$ cat config.mk
export PLATFORM = asap7
export DESIGN_NAME = pcm_voice_mix_scheduler
export DESIGN_NICKNAME = d
export VERILOG_FILES = /design/src/rtl/pcm_voice_mix_scheduler.sv
export SDC_FILE = /design/constraint.sdc
export NUM_CORES = 1
export LEC_CHECK = 0
export BUFFER_PORTS_ARGS = -buffer_cell BUFx2_ASAP7_75t_R
export CAP_MARGIN = 10
export CORE_MARGIN = 1
export CORE_UTILIZATION = 40
export CORNER = BC
export DETAILED_ROUTE_END_ITERATION = 16
export PLACE_DENSITY = 0.63
export SLEW_MARGIN = 20
export SYNTH_ARGS = -nofsm -noshare
export SYNTH_HDL_FRONTEND = slang
export SYNTH_SLANG_ARGS = --single-unit
$ cat constraint.sdc
# times in ps, capacitances in fF
create_clock -name bit_clock_in -period 408 [get_ports bit_clock_in]
set_clock_uncertainty 20 [all_clocks]
set_input_delay 81.6 -clock bit_clock_in [delete_from_list [all_inputs] [get_ports bit_clock_in]]
set_output_delay 81.6 -clock bit_clock_in [all_outputs]
set_load 10 [all_outputs]
$ cat src/rtl/pcm_voice_mix_scheduler.sv
// Per-frame voice poller and stereo mixer feeding the 16-bit PCM serializer.
// Define PCM_MIX_SATURATE_EN to clamp the mix instead of wrapping it.
module pcm_voice_mix_scheduler #(
  parameter int NUM_VOICES  = 4,
  parameter int ACK_TIMEOUT = 4,
  parameter int FRAME_BITS  = 32
) (
  input  logic                  bit_clock_in,
  input  logic                  rst_active_high,
  input  logic                  mix_enable,
  input  logic [NUM_VOICES-1:0] voice_mute,
  output logic [NUM_VOICES-1:0] voice_req,
  output logic [2:0]            voice_sel,
  input  logic                  voice_ack,
  input  logic [15:0]           voice_left,
  input  logic [15:0]           voice_right,
  output logic [15:0]           pcm_data_left,
  output logic [15:0]           pcm_data_right,
  output logic                  pcm_data_valid,
  output logic                  frame_strobe,
  output logic                  overrun,
  input  logic                  overrun_clr
);

  localparam int CW = $clog2(FRAME_BITS);
  localparam logic [CW-1:0] LAST   = CW'(FRAME_BITS - 1);
  localparam logic [CW-1:0] COMMIT = CW'(FRAME_BITS - 2);
  localparam logic [3:0]    IDX_END = 4'(NUM_VOICES);
  localparam logic [2:0]    TO_LAST = 3'(ACK_TIMEOUT - 1);

  typedef enum logic [1:0] {
    IDLE,
    SELECT,
    WAIT,
    DONE
  } state_t;

  state_t                  state;
  logic [CW-1:0]           frame_count;
  logic [3:0]              idx;
  logic [2:0]              tcnt;
  logic [NUM_VOICES-1:0]   mute_q;
  logic signed [18:0]      acc_l;
  logic signed [18:0]      acc_r;
  logic                    any_ack;
  logic [NUM_VOICES-1:0]   sel_onehot;

  assign sel_onehot = NUM_VOICES'(1) << idx;

  function automatic logic [15:0] reduce(input logic signed [18:0] a);
`ifdef PCM_MIX_SATURATE_EN
    if (a > 19'sd32767)
      reduce = 16'h7fff;
    else if (a < -19'sd32768)
      reduce = 16'h8000;
    else
      reduce = a[15:0];
`else
    reduce = a[15:0];
`endif
  endfunction

  always_ff @(posedge bit_clock_in or posedge rst_active_high) begin
    if (rst_active_high) begin
      state          <= IDLE;
      frame_count    <= '0;
      idx            <= '0;
      tcnt           <= '0;
      mute_q         <= '0;
      acc_l          <= '0;
      acc_r          <= '0;
      any_ack        <= 1'b0;
      voice_req      <= '0;
      voice_sel      <= '0;
      pcm_data_left  <= '0;
      pcm_data_right <= '0;
      pcm_data_valid <= 1'b0;
      frame_strobe   <= 1'b0;
      overrun        <= 1'b0;
    end else begin
      frame_count  <= (frame_count == LAST) ? '0 : frame_count + CW'(1);
      frame_strobe <= (frame_count == LAST);
      if (overrun_clr)
        overrun <= 1'b0;
      // Commit beats the poller; an unfinished poll is cut short here.
      if (frame_count == COMMIT) begin
        pcm_data_left  <= reduce(acc_l);
        pcm_data_right <= reduce(acc_r);
        pcm_data_valid <= any_ack;
        if (state == SELECT || state == WAIT)
          overrun <= 1'b1;
        state     <= IDLE;
        voice_req <= '0;
      end else begin
        unique case (state)
          IDLE: begin
            if (frame_count == '0) begin
              acc_l   <= '0;
              acc_r   <= '0;
              any_ack <= 1'b0;
              mute_q  <= voice_mute;
              idx     <= '0;
              if (mix_enable)
                state <= SELECT;
            end
          end
          SELECT: begin
            if (idx == IDX_END) begin
              state <= DONE;
            end else if (|(mute_q & sel_onehot)) begin
              idx <= idx + 4'd1;
            end else begin
              voice_req <= sel_onehot;
              voice_sel <= idx[2:0];
              tcnt      <= '0;
              state     <= WAIT;
            end
          end
          WAIT: begin
            if (voice_ack) begin
              acc_l     <= acc_l + {{3{voice_left[15]}}, voice_left};
              acc_r     <= acc_r + {{3{voice_right[15]}}, voice_right};
              any_ack   <= 1'b1;
              voice_req <= '0;
              idx       <= idx + 4'd1;
              state     <= SELECT;
            end else if (tcnt == TO_LAST) begin
              voice_req <= '0;
              idx       <= idx + 4'd1;
              state     <= SELECT;
            end else begin
              tcnt <= tcnt + 3'd1;
            end
          end
          DONE: state <= DONE;
          default: state <= IDLE;
        endcase
      end
    end
  end

endmodule

==> results of run 1 <==
==> cell usage after synthesis, types with 3 or more instances <==
master       number
DFFASRHQNx1      93
INVx1            97
OR3x1            47
NAND3x1           5
NAND2x1          31
AOI21x1           9
NOR2x1           11
AO21x1           58
AO32x1            8
NOR3x1            6
MAJx2             6
AOI211x1          4
XOR2x2            7
AO221x1           4
OR2x2            11
OR3x4             3
OA221x2           4
AND2x2           40
BUFx3             3
AND4x1           10
XNOR2x2          38
OR4x1             7
OAI22x1           3
OA21x2           49
AO22x1            6
AO211x2           4
BUFx2            23
OAI21x1          34
OA211x2          23
AND3x1           34
==> final cells by class <==
class	instances	area, um^2
Tap cell	112	3.27
Timing Repair Buffer	90	6.79
Inverter	99	4.37
Multi-Input combinational cell	481	53.2
Clock inverter	7	1.57
Fill cell	1262	123
Sequential cell	93	35.3
Tie cell	93	4.07
Clock buffer	9	0.919
==> routing by layer <==
layer / track usage, % / part of all wire [%] / up-vias
M4: 2.06 / 8.2 / 62
M5: 2.26 / 3.2 / 0
M2: 19.1 / 41 / 3913
M6: 0 / 0 / 0
M1: - / - / 2660
M3: 15.4 / 48 / 345
M7: 0 / 0 / -
==> power by group through the flow <==
stage	Combinational [mW]	Clock, mW	Sequential (mW)
4_1_cts	1.40	0.218	0.604
3_5_place_dp	1.40	0	0.614
2_1_floorplan	1.25	0	0.592
5_1_grt	1.45	0.229	0.612
6_report	1.40	0.214	0.604
3_3_place_gp	1.39	0	0.612
==> registers in the layout, indices dropped and copies added, names as in the netlist, 3 cells and up <==
signal          flops
acc_l              16
acc_r              16
pcm_data_left      16
pcm_data_right     16
frame_count         5
idx                 4
mute_q              4
voice_req           4
tcnt                3
voice_sel           3
==> worst min path at each step <==
| stage | depth (start not counted) | endpoint | startpoint |
|---|---|---|---|
| finish | 2 | overrun$_DFF_PP0_ | overrun_clr |
| global route | 2 | overrun$_DFF_PP0_ | overrun_clr |
| CTS | 2 | overrun$_DFF_PP0_ | overrun_clr |
| detailed placement | 1 | overrun$_DFF_PP0_ | overrun$_DFF_PP0_ |
| global placement | 1 | overrun$_DFF_PP0_ | overrun$_DFF_PP0_ |
| floorplan | 1 | overrun$_DFF_PP0_ | overrun$_DFF_PP0_ |
==> cell families after synthesis <==
family                     count (synthesis)  synth area share [%]
AOI/OAI and AO/OA                        215                  25.9
adders and majority gates                  8                  1.26
and+or+nand+nor                          213                  21.1
buffers and inverters                    128                  7.02
other                                      1                0.0460
DFF                                       93                  37.0
xor gates and xnor gates                  45                  7.58
==> worst register-to-register path, delay by kind of cell, from the launching register on <==
kind | cells | stage delay, ps
compound gates | 1 | 21
buf+inv | 3 | 82
flops | 1 | 60
simple gates | 6 | 131
==> impl_results.md, run 1 <==
* Placed cell area at 107 um^2
* Ratio of cells with drive above 1 in the final layout at 35.4%
* R2R Setup Slk at 81 ps
* DIE WIDTH at 17.4 um
* Setup Crit Path Kind: flip-flop to flip-flop
* Total Routing Usage GR at 7.92%
* Grt ovf at 0
* CP top delay family: simple AND/OR/NAND/NOR gates
* Area contributors post-synth: DFFASRHQNx1 (37%), XNOR2x2 (6.4%), AO21x1 (5.3%)
* Vias at 6980
* TNS Setup at 0 ps
* Number of global-route vias before repair at 6368
* Vias per inst at 7.09
* Routed wl M3 at 939 um
* Leak at 57.6 nW
* Register share of total power at 27.3%
* Yosys cell types at 45
* Register bit total from synthesis at 93
* CP endpoint kind: flip-flop
* CTS hold repair buffers at 0
* Initial Utilization at 40.9%
* Max incr delay on CP at 60 ps
* H-tree level count at 3
* Post-Synthesis Cell Area at 95.2 um^2
* CTS tree: built
* WL/cell at 1.99 um
* Worst path cell trace: INVx1, OR4x1, BUFx3, NOR2x2, OR3x1, BUFx3, NOR2x1, OA211x2, NOR2x1, NAND2x1
* Routed wire length at 1960 um
* Ys flop type: DFFASRHQNx1
* VDD IR max at 5470 uV
* Die height at 17.4 um
* Final #Nets at 910
* Crit path required time at 426 ps
* Critical path's slowest cell: DFFASRHQNx1
* Max Clock Freq at 3060 MHz
* Commonest non-fill, non-tap cell in the layout: INVx1
* Slew Limit Fails at 0
* Final Core Density at 47.0%
* CP max FO at 33
* Sw Share at 46.9%
* Total power at 2.21 mW
* Clock root buffer: BUFx4
* Post-DP HPWL at 1410 um
* Clock sink count at 93
* Outcome: completed
* Layout Cells excl Fill at 984
* Setup ws final at 80.8 ps
* DR pass1 iterations at 4
* Asr flop ratio synth at 100%
* Worst R2R Path Depth at 10
* DRC violations left at 0
* M4 wire len at 160 um
* Yosys top cell by area: DFFASRHQNx1
* CP Launch Type: flip-flop
* Avg Synthesized Cell Area at 0.135 um^2
* WL M2 at 800 um
* Post-Place Cells at 968
* First-pass GRT wire length at 3140 um
* Internal power at 1.17 mW
* Post-Place Setup Slack at 83.0 ps
* Crit Reg-Reg Endpoint: acc_l[14]$_DFFE_PP0P_
* Final instance area at 109 um^2
* Fin. Hold Viols at 0
* Antenna cell count at 0
* IO Pins at 83
* Slew @ Worst Pin at 203 ps
* Crit path DAT at 345 ps
* Area Growth Syn to Fin at 15.0%
* Inserted Clock Buffers at 9
* Post-CTS Resized at 0
* Worst-Skew Late Latency at 52 ps
* PD cells at 20200 mW/mm^2
* Port bufs at 82
* Commonest cells after routing, fill and taps aside: INVx1 (96), DFFASRHQNx1 (93), TIEHIx1 (93), BUFx2 (82), AO21x1 (58)
* First-iteration detailed-routing DRC count at 143
* Synth top area share at 37.0%
* Switching pwr at 1.04 mW
* Comb pwr share at 63.1%
* Setup crit end: acc_l[14]$_DFFE_PP0P_
* Worst min-delay path class: input port to flip-flop
* Ys Warns at 1
* Slew HR at 36.5%
* Core Area at 233 um^2
* CP Launch Point: frame_count[0]$_DFF_PP0_
* Crit. path cell count at 10
* Mapped Cells at 703
* Largest net degree at the start of global routing at 94
* Worst Path Buf+Inv at 3
* Sequential area share after synthesis at 37.0%
* Clk network pwr share at 9.7%
* Final Critical Period at 327 ps
* Fin crit share at 80.2%
* Routability cong. at 0.554
* Hold WS at 12.0 ps
* # setup viols final at 0
* Reg clk slew, reported paths at 25 ps
* Placement Rows at 56
* Setup bufs post-CTS at 0
* Max Buffers Root-to-Sink at 2
* Final ANT Viol Nets at 0
* RSZ-0062 raised after global routing: false
* FF-to-FF Start: frame_count[0]$_DFF_PP0_
* MaxCap Viol Count at 0
* Die ar. at 304 um^2
(Power assumes the default switching activity.)
==> inputs of run 2 (changes only) <==
ABC_AREA = 1   (was not set)
PLACE_DENSITY = 0.65   (was 0.63)
clock period = 290 ps   (was 408 ps; I/O delays follow)
==> run 2 against run 1 <==
Against the previous run: fmax rose by 28%; design area rose by 7.1%; final cell count rose by 13%; global-route usage fell by 0.51 points; synthesized area rose by 7.3%.
==> impl_results.md, run 2 <==
* Most frequent CP cell: OAI21x1
* Register bit total from synthesis at 93 (unchanged)
* Area Growth Syn to Fin at 14.8% (was 15.0%)
* PD cells at 29000 mW/mm^2 (was 20200 mW/mm^2)
* Hold_sp: mix_enable (was overrun_clr)
* Worst-Skew Late Latency at 51 ps (was 52 ps)
* Sequential area share after synthesis at 34.5% (was 37.0%)
* Worst R2R Path Depth at 10 (unchanged)
* Worst Hold End: state[0]$_DFFE_PP0P_ (was overrun$_DFF_PP0_)
* Yosys cell types at 36 (was 45)
* Clock root buffer: BUFx4 (unchanged)
* Total power at 3.40 mW (was 2.21 mW)
* VDD IR max at 8500 uV (was 5470 uV)
* Crit path required time at 306 ps (was 426 ps)
* Asr flop ratio synth at 100% (unchanged)
* Final instance area at 117 um^2 (was 109 um^2)
* Layout Cells excl Fill at 1115 (was 984)
* Commonest cells after routing, fill and taps aside: INVx1 (150), NOR2x1 (121), NAND2x1 (95), DFFASRHQNx1 (93), TIEHIx1 (93) (was INVx1 (96), DFFASRHQNx1 (93), TIEHIx1 (93), BUFx2 (82), AO21x1 (58))
* DIE WIDTH at 18.0 um (was 17.4 um)
* Die height at 18.0 um (was 17.4 um)
* Port bufs at 82 (unchanged)
* R2R Setup Slk at 35 ps (was 81 ps)
* FF-to-FF Start: acc_l[0]$_DFFE_PP0P_ (was frame_count[0]$_DFF_PP0_)
* Worst min-delay path class: input port to flip-flop (unchanged)
* Most frequent cells after synthesis: INVx1 (151), NOR2x1 (121), NAND2x1 (95) (was INVx1 (97), DFFASRHQNx1 (93), AO21x1 (58))
* Most common cell in the netlist: INVx1 (unchanged)
* Slew HR at 73.5% (was 36.5%)
* Worst hold stages at 3 (was 2)
* Max Clock Freq at 3920 MHz (was 3060 MHz)
* Initial Utilization at 40.9% (about the same)
* Hold WS at 9.23 ps (was 12.0 ps)
* Setup bufs post-CTS at 0 (unchanged)
* Crit path DAT at 271 ps (was 345 ps)
* Slew @ Worst Pin at 84.8 ps (was 203 ps)
* Area contributors post-synth: DFFASRHQNx1 (35%), NOR2x1 (10%), OAI21x1 (8.8%) (was DFFASRHQNx1 (37%), XNOR2x2 (6.4%), AO21x1 (5.3%))
* Antenna cell count at 0 (unchanged)
* Fin. Hold Viols at 0 (unchanged)
* Vias per inst at 6.16 (was 7.09)
* Ys flop type: DFFASRHQNx1 (unchanged)
* CP endpoint kind: flip-flop (unchanged)
* Number of global-route vias before repair at 6615 (was 6368)
* Placed cell area at 115 um^2 (was 107 um^2)
* Fin crit share at 87.9% (was 80.2%)
* Routability cong. at 0.545 (was 0.554)
* CP Launch Type: flip-flop (unchanged)
* Setup ws final at 35.1 ps (was 80.8 ps)
* Clock sink count at 93 (unchanged)
* Vias at 6865 (was 6980)
* Commonest non-fill, non-tap cell in the layout: INVx1 (unchanged)
* Routed wire length at 1880 um (was 1960 um)
* Setup Crit Path Kind: flip-flop to flip-flop (unchanged)
* Worst path cell trace: INVx1, NAND2x1, INVx1, FAx1, NOR3x1, OAI21x1, NOR2x1, OAI21x1, NAND2x1, OAI21x1 (was INVx1, OR4x1, BUFx3, NOR2x2, OR3x1, BUFx3, NOR2x1, OA211x2, NOR2x1, NAND2x1)
* CP top delay family: simple AND/OR/NAND/NOR gates (unchanged)
* Post-DP HPWL at 1470 um (was 1410 um)
* IO Pins at 83 (unchanged)
* CTS tree: built (unchanged)
* Die ar. at 323 um^2 (was 304 um^2)
* Reg clk slew, reported paths at 21 ps (was 25 ps)
* MaxCap Viol Count at 0 (unchanged)
* CP max FO at 4 (was 33)
* Post-Synthesis Cell Area at 102 um^2 (was 95.2 um^2)
* First-pass GRT wire length at 3130 um (was 3140 um)
* Avg Synthesized Cell Area at 0.126 um^2 (was 0.135 um^2)
* WL/cell at 1.68 um (was 1.99 um)
* # setup viols final at 0 (unchanged)
* CP Launch Point: acc_l[0]$_DFFE_PP0P_ (was frame_count[0]$_DFF_PP0_)
* Final Core Density at 47.0% (about the same)
* Synth top area share at 34.5% (was 37.0%)
* Slew Limit Fails at 0 (unchanged)
* Mapped Cells at 811 (was 703)
* Ys Warns at 1 (unchanged)
* Final Critical Period at 255 ps (was 327 ps)
* Largest net degree at the start of global routing at 43 (was 94)
* Ratio of cells with drive above 1 in the final layout at 23.4% (was 35.4%)
* Grt ovf at 0 (unchanged)
* Crit Reg-Reg Endpoint: acc_l[14]$_DFFE_PP0P_ (unchanged)
* Critical path's slowest cell: DFFASRHQNx1 (unchanged)
* DRC violations left at 0 (unchanged)
* Post-Place Cells at 1093 (was 968)
* First-iteration detailed-routing DRC count at 141 (was 143)
* Total Routing Usage GR at 7.41% (was 7.92%)
* CTS hold repair buffers at 5 (was 0)
* Inserted Clock Buffers at 9 (unchanged)
* Max Buffers Root-to-Sink at 2 (unchanged)
* Worst Path Buf+Inv at 2 (was 3)
* Leak at 59.1 nW (was 57.6 nW)
* H-tree level count at 3 (unchanged)
* Post-CTS Resized at 0 (unchanged)
* Final ANT Viol Nets at 0 (unchanged)
* Final #Nets at 1038 (was 910)
* Outcome: completed (unchanged)
* Max incr delay on CP at 47 ps (was 60 ps)
* Post-Place Setup Slack at 26.0 ps (was 83.0 ps)
* Yosys top cell by area: DFFASRHQNx1 (unchanged)
* Core Area at 249 um^2 (was 233 um^2)
* DR pass1 iterations at 3 (was 4)
* RSZ-0062 raised after global routing: false (unchanged)
* TNS Setup at 0 ps (unchanged)
* Placement Rows at 58 (was 56)
==> run 2: cell types whose count changed in the layout (fill, tap and decap cells not counted), moves of 13 or more <==
| cell | change |
|---|---|
| INVx1 | +54 |
| NAND2x1 | +64 |
| AND3x1 | -30 |
| NOR2x1 | +110 |
| OA21x2 | -45 |
| AOI21x1 | +33 |
| OA211x2 | -23 |
| XNOR2x2 | -26 |
| OAI21x1 | +43 |
| OR3x1 | -45 |
| XOR2x2 | +27 |
| AO21x1 | -13 |
==> run 2: worst max path at each step <==
stage | end | depth (start not counted) | slack [ps]
2_1_floorplan | acc_l[0]$_DFFE_PP0P_ | 1 | 42
3_3_place_gp | acc_l[14]$_DFFE_PP0P_ | 10 | 29
3_5_place_dp | acc_l[14]$_DFFE_PP0P_ | 10 | 26
4_1_cts | acc_l[14]$_DFFE_PP0P_ | 10 | 35
5_1_grt | acc_l[14]$_DFFE_PP0P_ | 10 | 25
6_report | acc_l[14]$_DFFE_PP0P_ | 10 | 35
==> run 2: cell type report <==
class	instances	area, um^2
fill	1373	132
multi-input combinational	539	57.9
sequential	93	35.3
timing repair buffer	98	7.45
inverter	161	7.26
tie	93	4.07
tap	116	3.38
clock buffer	13	1.74
clock inverter	2	0.160
==> run 2: routing by layer <==
metal  vias up  GRT usage [%]  wire (um)
M1        2776              -          -
M2        3785           18.0        788
M3         251           14.5        917
M4          53           1.54        117
M5           0           2.23         53
M6           0              0          0
M7           -              0          0
==> run 2: worst min-delay path: cells and delay by family <==
kind                   cells  cell delay [ps]
AO/OA/AOI/OAI              2               22
buffers and inverters      1               12
==> run 2: cell families after synthesis <==
group | after synthesis | share of synthesized area [%]
AOI/OAI and AO/OA | 195 | 21.4
adders and majority gates | 2 | 0.400
DFF | 93 | 34.5
other | 1 | 0.0428
and+or+nand+nor | 296 | 27.7
xor gates and xnor gates | 46 | 7.23
buffers and inverters | 178 | 8.74
==> run 2: where the power goes <==
group,total (mW),internal [mW],switching [mW]
registers,0.886,0.694,0.193
clock network,0.326,0.156,0.170
logic,2.19,0.793,1.40
==> inputs of run 3 (changes only) <==
BUFFER_PORTS_ARGS = not set   (was -buffer_cell BUFx2_ASAP7_75t_R)
DONT_BUFFER_PORTS = 1   (was not set)
PLACE_DENSITY = 0.62   (was 0.65)
==> run 3 against run 2 <==
Against the previous run: non-clock buffer count decreased by 77; first-iteration DRC count increased by 23%; wire length decreased by 1.9%; largest cell class unchanged.
==> impl_results.md, run 3 (synthesized netlist as in run 2, its figures left out) <==
* Outcome: completed (unchanged)
* Routed wire length at 1840 um (was 1880 um)
* Slew @ Worst Pin at 140 ps (was 84.8 ps)
* CP Launch Type: flip-flop (unchanged)
* Crit path DAT at 272 ps (was 271 ps)
* First-iteration detailed-routing DRC count at 173 (was 141)
* IO Pins at 83 (unchanged)
* PD cells at 28900 mW/mm^2 (was 29000 mW/mm^2)
* Slew Limit Fails at 0 (unchanged)
* Clock root buffer: BUFx4 (unchanged)
* DRC violations left at 0 (unchanged)
* Clk network pwr share at 8.2% (was 9.6%)
* Vias at 6436 (was 6865)
* Post-Place Cells at 1008 (was 1093)
* First-pass GRT wire length at 2990 um (was 3130 um)
* Setup Crit Path Kind: flip-flop to flip-flop (unchanged)
* # setup viols final at 0 (unchanged)
* Port bufs at 0 (was 82)
* DIE WIDTH at 18.0 um (unchanged)
* Hold WS at 1.70 ps (was 9.23 ps)
* Setup crit end: acc_l[14]$_DFFE_PP0P_ (unchanged)
* Number of global-route vias before repair at 6147 (was 6615)
* FILL cells at 1325 (was 1373)
* Initial Utilization at 40.9% (unchanged)
* Vias per inst at 6.21 (was 6.16)
* Inserted Clock Buffers at 9 (unchanged)
* Clock sink count at 93 (unchanged)
* CP Launch Point: acc_l[0]$_DFFE_PP0P_ (unchanged)
* RSZ-0062 raised after global routing: false (unchanged)
* CP max FO at 4 (unchanged)
* Die ar. at 323 um^2 (unchanged)
* Largest net degree at the start of global routing at 94 (was 43)
* Routability cong. at 0.532 (was 0.545)
* Grt ovf at 0 (unchanged)
* Core Area at 249 um^2 (unchanged)
* Internal power at 1.50 mW (was 1.64 mW)
* Register share of total power at 27.4% (was 26.1%)
* Commonest cells after routing, fill and taps aside: INVx1 (150), NOR2x1 (121), NAND2x1 (95), DFFASRHQNx1 (93), TIEHIx1 (93) (unchanged)
* Layout Cells excl Fill at 1037 (was 1115)
* CTS tree: built (unchanged)
* Crit path required time at 305 ps (was 306 ps)
* Fin. Hold Viols at 0 (unchanged)
* Ratio of cells with drive above 1 in the final layout at 16.9% (was 23.4%)
* Post-DP HPWL at 1400 um (was 1470 um)
* TNS Setup at 0 ps (unchanged)
* Final #Nets at 961 (was 1038)
* Max Clock Freq at 3890 MHz (was 3920 MHz)
* Antenna cell count at 0 (unchanged)
* Total Routing Usage GR at 7.13% (was 7.41%)
* Final Core Density at 44.6% (was 47.0%)
* Die height at 18.0 um (unchanged)
* DR pass1 iterations at 3 (unchanged)
* Slew HR at 56.3% (was 73.5%)
* MaxCap Viol Count at 0 (unchanged)
* Worst min-delay path class: input port to asynchronous set/reset pin (was input port to flip-flop)
* Crit Reg-Reg Endpoint: acc_l[14]$_DFFE_PP0P_ (unchanged)
* Worst R2R Path Depth at 10 (unchanged)
* Worst-Skew Late Latency at 51 ps (about the same)
* Sw Share at 53.4% (was 51.7%)
* Final Critical Period at 257 ps (was 255 ps)
* R2R Setup Slk at 33 ps (was 35 ps)
* FF-to-FF Start: acc_l[0]$_DFFE_PP0P_ (unchanged)
* Area Growth Syn to Fin at 8.98% (was 14.8%)
* VDD IR max at 7680 uV (was 8500 uV)
* H-tree level count at 3 (unchanged)
* Final ANT Viol Nets at 0 (unchanged)
* CP endpoint kind: flip-flop (unchanged)
* Max Buffers Root-to-Sink at 2 (unchanged)
* Reg clk slew, reported paths at 25 ps (was 21 ps)
* Switching pwr at 1.72 mW (was 1.76 mW)
* Placement Rows at 58 (unchanged)
* WL/cell at 1.78 um (was 1.68 um)
* Commonest non-fill, non-tap cell in the layout: INVx1 (unchanged)
* Leak at 55.8 nW (was 59.1 nW)
* Comb pwr share at 64.4% (about the same)
* Fin crit share at 88.7% (was 87.9%)
[run 3: changes by cell type in the layout (fill, tap and decap cells not counted), sizes merged]
| cell | change |
|---|---|
| INV | +2 |
| BUF | -80 |
[run 3: stage by stage]
step                power (mW)  worst slack [ps]  instance area (um^2)
floorplan                 2.85              42.1                   106
global placement          2.98              44.5                   109
detailed placement        2.98              40.0                   109
CTS                       3.25              34.5                   111
global route              3.36              23.1                   111
finish                    3.22              32.7                   111
[run 3: power by group through the flow]
stage	sequential, mW	combinational [mW]	clock (mW)
global route	0.898	2.18	0.283
floorplan	0.865	1.98	0
global placement	0.899	2.08	0
finish	0.884	2.07	0.264
detailed placement	0.899	2.08	0
CTS	0.886	2.09	0.270
[run 3: worst min-delay path by stage]
stage                         from                             to
4_1_cts                overrun_clr              overrun$_DFF_PP0_
5_1_grt            rst_active_high  pcm_data_right[2]$_DFFE_PP0P_
3_3_place_gp   tcnt[2]$_DFFE_PP0P_            tcnt[2]$_DFFE_PP0P_
2_1_floorplan  tcnt[2]$_DFFE_PP0P_            tcnt[2]$_DFFE_PP0P_
6_report           rst_active_high  pcm_data_right[2]$_DFFE_PP0P_
3_5_place_dp   tcnt[2]$_DFFE_PP0P_            tcnt[2]$_DFFE_PP0P_
[run 3: final cells by class]
cell class / instances / area, um^2 / share of cell area, %
clock buffers: 10 / 1.09 / 0.983
well taps: 116 / 3.38 / 3.04
tie cells: 93 / 4.07 / 3.66
inverters: 161 / 7.26 / 6.53
repair buffers: 21 / 2.03 / 1.82
multi-input cells: 539 / 57.9 / 52.0
flip-flops and latches: 93 / 35.3 / 31.7
clock inverters: 4 / 0.306 / 0.275
[run 3: layer usage]
layer  share of wire, %  global-route usage (%)  wire length [um]  up-vias
M1                    -                       -                 -     2621
M2                   41                    16.9               748     3490
M3                   47                    13.8               864      268
M4                  9.0                    2.61               165       57
M5                  3.4                    1.72                62        0
M6                    0                       0                 0        0
M7                    0                       0                 0        -
[run 3: critical path, cell delays in order, from the launching register on]
cell	delay, ps
DFFASRHQNx1	48
INVx1	17
NAND2x1	17
INVx1	11
FAx1	26
NOR3x1	28
OAI21x1	26
NOR2x1	18
OAI21x1	12
NAND2x1	8
OAI21x1	9
[run 3: what timing repair did]
| action | in CTS | in global routing |
|---|---|---|
| hold endpoints to repair | 11 | 0 |
| setup buffers | 0 | 0 |
| hold buffers | 15 | 0 |
| gates resized for setup | 0 | 0 |
